File: src/rtl/conv_pkg.sv
// conv_pkg: shared FSM state and stride-mode types for the convolution controller
package conv_pkg;
  typedef enum logic [2:0] {IDLE, LOAD, SHIFT, STREAM, CONV} state_t;
  typedef enum logic {STRIDE1, STRIDE2} conv_mode_t;
endpackage

File: src/rtl/flex_counter.sv
// flex_counter: wrapping up-counter 0..rollover_val
//   clk, n_rst (async active-low), clear (sync to 0), count_enable,
//   rollover_val, count_out, rollover_flag (high while count_out == rollover_val)
module flex_counter #(
  parameter int NUM_CNT_BITS = 4
) (
  input  logic                    clk,
  input  logic                    n_rst,
  input  logic                    clear,
  input  logic                    count_enable,
  input  logic [NUM_CNT_BITS-1:0] rollover_val,
  output logic [NUM_CNT_BITS-1:0] count_out,
  output logic                    rollover_flag
);
  assign rollover_flag = count_out == rollover_val;
  always_ff @(posedge clk or negedge n_rst)
    if (!n_rst) count_out <= '0;
    else if (clear) count_out <= '0;
    else if (count_enable) count_out <= rollover_flag ? '0 : count_out + 1'b1;
endmodule

File: src/rtl/param_conv_controller.sv
// param_conv_controller: sequences coefficient load, row shift, sample streaming and KxK convolution
//   in : clk, n_rst (async active-low), coeff_load_en, new_row, stride2, sample_load_en
//   out: modwait, coeff_ld, coeff_sel, sample_shift, sample_stream, convolve_en, row_done, err
module param_conv_controller
  import conv_pkg::*;
#(
  parameter int K         = 3,
  parameter int IMG_WIDTH = 16,
  localparam int SEL_W    = $clog2(K),
  localparam int CNT_W    = $clog2(IMG_WIDTH + 1)
) (
  input  logic             clk,
  input  logic             n_rst,
  input  logic             coeff_load_en,
  input  logic             new_row,
  input  logic             stride2,
  input  logic             sample_load_en,
  output logic             modwait,
  output logic             coeff_ld,
  output logic [SEL_W-1:0] coeff_sel,
  output logic             sample_shift,
  output logic             sample_stream,
  output logic             convolve_en,
  output logic             row_done,
  output logic             err
);
  localparam logic KODD = (K % 2) == 1;
  state_t            state_q, state_d;
  logic [CNT_W-1:0]  col_cnt_q, col_cnt_d, col_new;
  logic              coeff_valid_q, coeff_valid_d, err_q, err_d;
  conv_mode_t        stride_q, stride_d;
  logic [SEL_W-1:0]  sel;
  logic              sel_last, seq_en, idle, row_full, acc_cl, acc_nr, acc_sl, win_ok;

  assign seq_en = state_q == LOAD || state_q == CONV;

  flex_counter #(.NUM_CNT_BITS(SEL_W)) u_sel_cnt (
    .clk          (clk),
    .n_rst        (n_rst),
    .clear        (!seq_en),
    .count_enable (seq_en),
    .rollover_val (SEL_W'(K - 1)),
    .count_out    (sel),
    .rollover_flag(sel_last)
  );

  always_comb begin
    idle     = state_q == IDLE;
    row_full = col_cnt_q == CNT_W'(IMG_WIDTH);
    col_new  = col_cnt_q + 1'b1;
    acc_cl   = idle && coeff_load_en;
    acc_nr   = idle && !coeff_load_en && new_row;
    acc_sl   = idle && !coeff_load_en && !new_row && sample_load_en && coeff_valid_q && !row_full;
    // (col_new - K) is even exactly when col_new and K share parity
    win_ok   = col_new >= CNT_W'(K) && (stride_q == STRIDE1 || col_new[0] == KODD);
    // any request while busy, or an idle sample that is dropped or rejected, flags an error
    err_d    = acc_nr ? 1'b0
             : err_q | (!idle && (coeff_load_en || new_row || sample_load_en))
                     | (idle && sample_load_en && !acc_sl);
    coeff_valid_d = coeff_valid_q | (state_q == LOAD && sel_last);
    stride_d  = acc_nr ? conv_mode_t'(stride2) : stride_q;
    col_cnt_d = state_q == SHIFT ? '0 : state_q == STREAM ? col_new : col_cnt_q;
    state_d   = state_q;
    case (state_q)
      IDLE:    state_d = acc_cl ? LOAD : acc_nr ? SHIFT : acc_sl ? STREAM : IDLE;
      LOAD:    state_d = sel_last ? IDLE : LOAD;
      SHIFT:   state_d = IDLE;
      STREAM:  state_d = win_ok ? CONV : IDLE;
      CONV:    state_d = sel_last ? IDLE : CONV;
      default: state_d = IDLE;
    endcase
  end

  always_ff @(posedge clk or negedge n_rst)
    if (!n_rst) begin
      state_q       <= IDLE;
      col_cnt_q     <= '0;
      coeff_valid_q <= 1'b0;
      stride_q      <= STRIDE1;
      err_q         <= 1'b0;
      modwait       <= 1'b0;
      coeff_ld      <= 1'b0;
      coeff_sel     <= '0;
      sample_shift  <= 1'b0;
      sample_stream <= 1'b0;
      convolve_en   <= 1'b0;
      row_done      <= 1'b0;
    end else begin
      state_q       <= state_d;
      col_cnt_q     <= col_cnt_d;
      coeff_valid_q <= coeff_valid_d;
      stride_q      <= stride_d;
      err_q         <= err_d;
      // outputs are a registered Moore decode of the current state
      modwait       <= !idle;
      coeff_ld      <= state_q == LOAD;
      coeff_sel     <= seq_en ? sel : '0;
      sample_shift  <= state_q == SHIFT;
      sample_stream <= state_q == STREAM;
      convolve_en   <= state_q == CONV;
      row_done      <= state_q == STREAM && col_new == CNT_W'(IMG_WIDTH);
    end

  assign err = err_q;
endmodule

File: config.mk
export PLATFORM = asap7
export DESIGN_NAME = param_conv_controller
export DESIGN_NICKNAME = d
export VERILOG_FILES = /design/src/rtl/conv_pkg.sv /design/src/rtl/flex_counter.sv /design/src/rtl/param_conv_controller.sv
export SDC_FILE = /design/constraint.sdc
export NUM_CORES = 1
export LEC_CHECK = 0
export BUFFER_PORTS_ARGS = -buffer_cell BUFx4_ASAP7_75t_R
export CORE_AREA = 1.5 1.5 7.6 6.3
export CORNER = BC
export DETAILED_ROUTE_END_ITERATION = 6
export DIE_AREA = 0 0 9.1 7.8
export GPL_ROUTABILITY_DRIVEN = 1
export PLACE_DENSITY = 0.8
export SLEW_MARGIN = 20
export SYNTH_ARGS = -nofsm -noshare
export SYNTH_HDL_FRONTEND = slang
export SYNTH_SLANG_ARGS = --single-unit
File: constraint.sdc
# times in ps, capacitances in fF
create_clock -name clk -period 390 [get_ports clk]
set_clock_uncertainty 10 [all_clocks]
set_input_delay 78 -clock clk [delete_from_list [all_inputs] [get_ports clk]]
set_output_delay 78 -clock clk [all_outputs]
set_load 1 [all_outputs]
Yosys cells after proc, flatten, opt, wreduce, memory -nomap -nowiden:

Cells that the tools add are included.
W data, S select, Z words.

* register bits: 21
* bits in latches: 0
* memory bits (writable): 0
* memory bits (read-only): 0
* bits of input ports: 6
* output and inout port bits: 9
* word-level logic and storage cells: 64
* memories kept: 0

* add/sub/neg operators: 2
* $mul: 0
* div/mod/pow operators: 0
* $lt $le $gt $ge: 1
* equal/unequal tests: 7
* shifts and indexed selects: 0
* mux-type cells: 13
* bitwise operators: 4
* reduce and logical (&&, ||, !) cells: 24

Operators by type and width (count)
* $logic_and A1 B1 Y1: 13
* $mux W2: 6
* $pmux W3 S4: 1
* $eq A5 B5 Y1 const B: 2
* $mux W5: 2
* $eq A3 B2 Y1 const B: 2
* $mux W3: 2
* $add A5 B1 Y5 const B: 1
* $ge A5 B2 Y1 const B: 1
* $logic_not A1 Y1: 5
* $logic_or A1 B1 Y1: 4
* $eq A3 B1 Y1 const B: 1
* $eq A3 B3 Y1 const B: 1
* $logic_not A3 Y1: 1
* $or A1 B1 Y1: 3
* $add A2 B1 Y2 const B: 1
* $eq A2 B2 Y1 const B: 1
* $mux W1: 2
* $reduce_bool A2 Y1: 1
* $not A1 Y1: 1

Longest topological paths before layout:

* depth after elaboration: 10
* gate-level depth with buffers: 5
* depth with buffers taken out: 4

By module:

From an unflattened synthesis, not the netlist that was laid out.

* cell total of the unflattened synthesis: 113
* area, all modules: 16.111 um^2

By module, submodules not included
* param_conv_controller: instances 1, cells an instance 95, area each 13.720 um^2, sequential area each 7.203 um^2
* flex_counter: instances 1, cells an instance 18, area each 2.391 um^2, sequential area each 0.758 um^2

Worst setup path after synthesis:

OpenSTA, ideal clock, no wires.

* path kind: in2reg
* start point: in coeff_load_en
* end point: reg stride_q
* library setup time: 14.6 ps
* data arrival time: 147.0 ps
* required time: 365.4 ps
* path slack: 218.3 ps
* stages on the path: 4
* path through: BUFx2 INVx1 AND4x1 OA21x2

* word-level cells in the longest chain between the ends: 3

RTL lines
* from (decl): RTL line param_conv_controller.sv:14 `input logic coeff_load_en,`
* $logic_not A1 Y1: RTL line param_conv_controller.sv:52 `acc_nr = idle && !coeff_load_en && new_row;`
* $logic_and A1 B1 Y1 (2 in a row): RTL line param_conv_controller.sv:52
* to (signal assigned): RTL line param_conv_controller.sv:92 `stride_q <= stride_d;`
* to (decl): RTL line param_conv_controller.sv:31 `conv_mode_t stride_q, stride_d;`

Every way passes these cells.
A chain may end at the register's enable or synchronous reset.

Worst setup path in the final report:

* start point: reg err_q, in the netlist err
* end point: out err

RTL lines
* from (decl): RTL line param_conv_controller.sv:30 `logic coeff_valid_q, coeff_valid_d, err_q, err_d;`
* from (signal assigned): RTL line param_conv_controller.sv:93 `err_q <= err_d;`
* to (decl): RTL line param_conv_controller.sv:25 `output logic err`

No word-level cell between the ends.

==> summary.md <==
| Metric | Value |
|---|---|
| Wire length per cell | 1.47 um |
| VDD IR max | 3.82 mV |
| Dominant cells by area after synthesis | DFFASRHQNx1, INVx1, NAND2x1 |
| Row cnt | 17 |
| Synth Instances | 105 |
| First-pass GRT wire length | 421 um |
| GP Congestion | 0.471 |
| Clk Latency, worst-skew pair | 35 ps |
| Hold Path Depth | 1 |
| Hold Fails Final Rpt | 0 |
| Via density | 5.97 |
| Reg2reg start | state_q[2]$_DFF_PN0_ |
| Pwr Total | 312 uW |
| Die Ht | 7.80 um |
| Total CTS buffers | 3 |
| Synth Cell Area | 16.3 um2 |
| Post-synth top flop | DFFASRHQNx1 |
| Worst-path fanout max | 2 |
| Placed insts | 165 |
| P_leak | 0.00892 uW |
| Crit path kind | reg -> out |
| Power share of the clock group | 16.8% |
| # IOs | 15 |
| DRC | 0 |
| WL M4 | 27 um |
| GRT Overall Usage | 4.66% |
| Worst Setup End Kind | output port |
| Slew headroom | 73.3% |
| Footprint of the multi-input gates | 6.34 um2 |
| Reg2Reg Depth | 4 |
| Fin. max-slew vios | 0 |
| Non-Filler Instances | 169 |
| CTS Hold Buffers Added | 0 |
| Ant diodes | 0 |
| Worst slew pin tran | 85.4 ps |
| H-Tree Level Count | 1 |
| Hold-critical path endpoint | coeff_valid_q$_DFF_PN0_ |
| Fin crit period | 193 ps |
| Clk slew on worst S/H paths | 27 ps |
| Layout area overhead | 17.6% |
| Sw power | 116 uW |
| DR WL M3 | 118 um |
| Hpwl dp | 193 um |
| Fraction of layout cells with a size suffix above 1 | 29.6% |
| Int Pwr | 196 uW |
| Startpoint types | register |
| Die width | 9.10 um |
| Fillers | 136 |
| Yosys warnings | 1 |
| DR pass1 iterations | 3 |
| Final wirelength | 248 um |
| CTS Root Cell | BUFx2 |
| Total clock sinks | 21 |
| TritonCTS clock tree | done |
| Port bufs | 14 |
| RSZ-0062 raised after global routing | false |
| Syn_area_per_cell | 0.155 um2 |
| Maxcap violations | 0 |
| Synth area leader | DFFASRHQNx1 |
| Synth Register Bits | 21 |
| Worst hold start | coeff_valid_q$_DFF_PN0_ |
| Via count | 1009 |
| DIE AREA | 71.0 um2 |
| Most frequent cells in the layout | DFFASRHQNx1, TIEHIx1, INVx1 |
| Reg2reg end | col_cnt_q[4]$_DFFE_PN0P_ |
| ANT nets after route | 0 |
| Combinational fraction of design power | 37.9% |
| Core area | 27.8 um2 |
| Post-CTS setup buffer count | 0 |
| PD cells | 16300 nW/um2 |
| Reg area | 7.96 um2 |
| Clock Tree Buf Depth | 2 |
| Setup TNS | 0 ps |
| WP data arrival | 105 ps |
| Sequential area share after synthesis | 48.9% |
| Min-delay worst type | reg -> reg |
| Post_cts resized | 0 |
| WHS | 32.6 ps |
| Total grt overflow | 0 |
| Sequential power share | 45.3% |
| Largest net degree at the start of global routing | 22 |
| Post-synth cell types | 36 |
| Final nets | 142 |
| Detailed Route Iter0 Violations | 38 |
| Post-synth top area share | 48.9% |
| Critical Path RT | 302 ps |
| FMAX | 5.17 GHz |
| Outcome | finished clean |
| Vias in the first global route | 919 |
| DRT M2 WL | 94 um |
| Final setup vio count | 0 |
| Async S/R FF share, synth | 100% |
| Initial core utilization | 58.7% |
| Reg-to-reg slack, setup | 209 ps |
| Sw frac | 37.2% |
| Crit share post-route | 49.6% |
[stage by stage]
stage | util (%) | instance area [um2] | worst slack (ps)
global placement | 67.4 | 18.7 | 215
detailed placement | 67.4 | 18.7 | 214
floorplan | - | 17.2 | 218
global route | 69.0 | 19.2 | 191
finish | 69.0 | 19.2 | 197
CTS | 69.0 | 19.2 | 195
[synth_stat cells (3+ instances only)]
| cell | instances |
|---|---|
| DFFASRHQNx1 | 21 |
| INVx1 | 20 |
| NAND2x1 | 8 |
| AND3x1 | 5 |
| OR3x1 | 4 |
| BUFx6f | 3 |
| OA211x2 | 3 |
| OA21x2 | 3 |
| OAI22x1 | 3 |
[state kept, by name, indices dropped and copies added (netlist names)]
| name | flops |
|---|---|
| coeff_sel | 2 |
| sample_stream | 1 |
| col_cnt_q | 5 |
| stride_q | 1 |
| coeff_valid_q | 1 |
| modwait | 1 |
| sample_shift | 1 |
| row_done | 1 |
| u_sel_cnt.count_out | 2 |
| state_q | 3 |
| convolve_en | 1 |
| coeff_ld | 1 |
| err | 1 |
[how the worst max path moves through the flow]
stage	slack, ps	start	to
2_1_floorplan	218	coeff_load_en	stride_q$_DFFE_PN0P_
3_3_place_gp	215	coeff_load_en	stride_q$_DFFE_PN0P_
3_5_place_dp	214	coeff_load_en	stride_q$_DFFE_PN0P_
4_1_cts	195	err$_DFF_PN0_	err
5_1_grt	191	err$_DFF_PN0_	err
6_report	197	err$_DFF_PN0_	err
[cell type report]
cell class / count / area share (%)
tie: 21 / 4.79
timing repair buffer: 14 / 7.46
multi-input combinational: 53 / 33.1
clock buffer: 4 / 2.36
tap: 34 / 5.18
inverter: 22 / 5.56
sequential: 21 / 41.6
[kinds of logic after synthesis]
group,Yosys count,share of synthesized area (%)
AND/OR/NAND/NOR,33,21.8
XOR/XNOR,1,0.985
other,1,0.269
buffers and inverters,30,11.9
AO/OA/AOI/OAI,19,16.2
flip-flops,21,48.9
[layer usage]
metal / vias to the layer above / part of all wire (%) / track usage [%]
M7: - / 0 / 0
M6: 0 / 0 / 0
M5: 0 / 3.2 / 1.05
M4: 11 / 11 / 2.37
M3: 52 / 48 / 8.45
M2: 559 / 38 / 11.0
M1: 387 / - / -
[critical path, cell delays in order, from the launching register on]
cell and delay, ps:
DFFASRHQNx1 42, INVx1 10, BUFx4 19
[power groups by stage]
stage	Combinational (uW)	Sequential (uW)	Clock (uW)
floorplan	130	119	0
global placement	117	143	0
detailed placement	118	144	0
CTS	118	141	53.3
global route	123	143	55.8
finish	118	141	52.5
(Power assumes the default switching activity.)
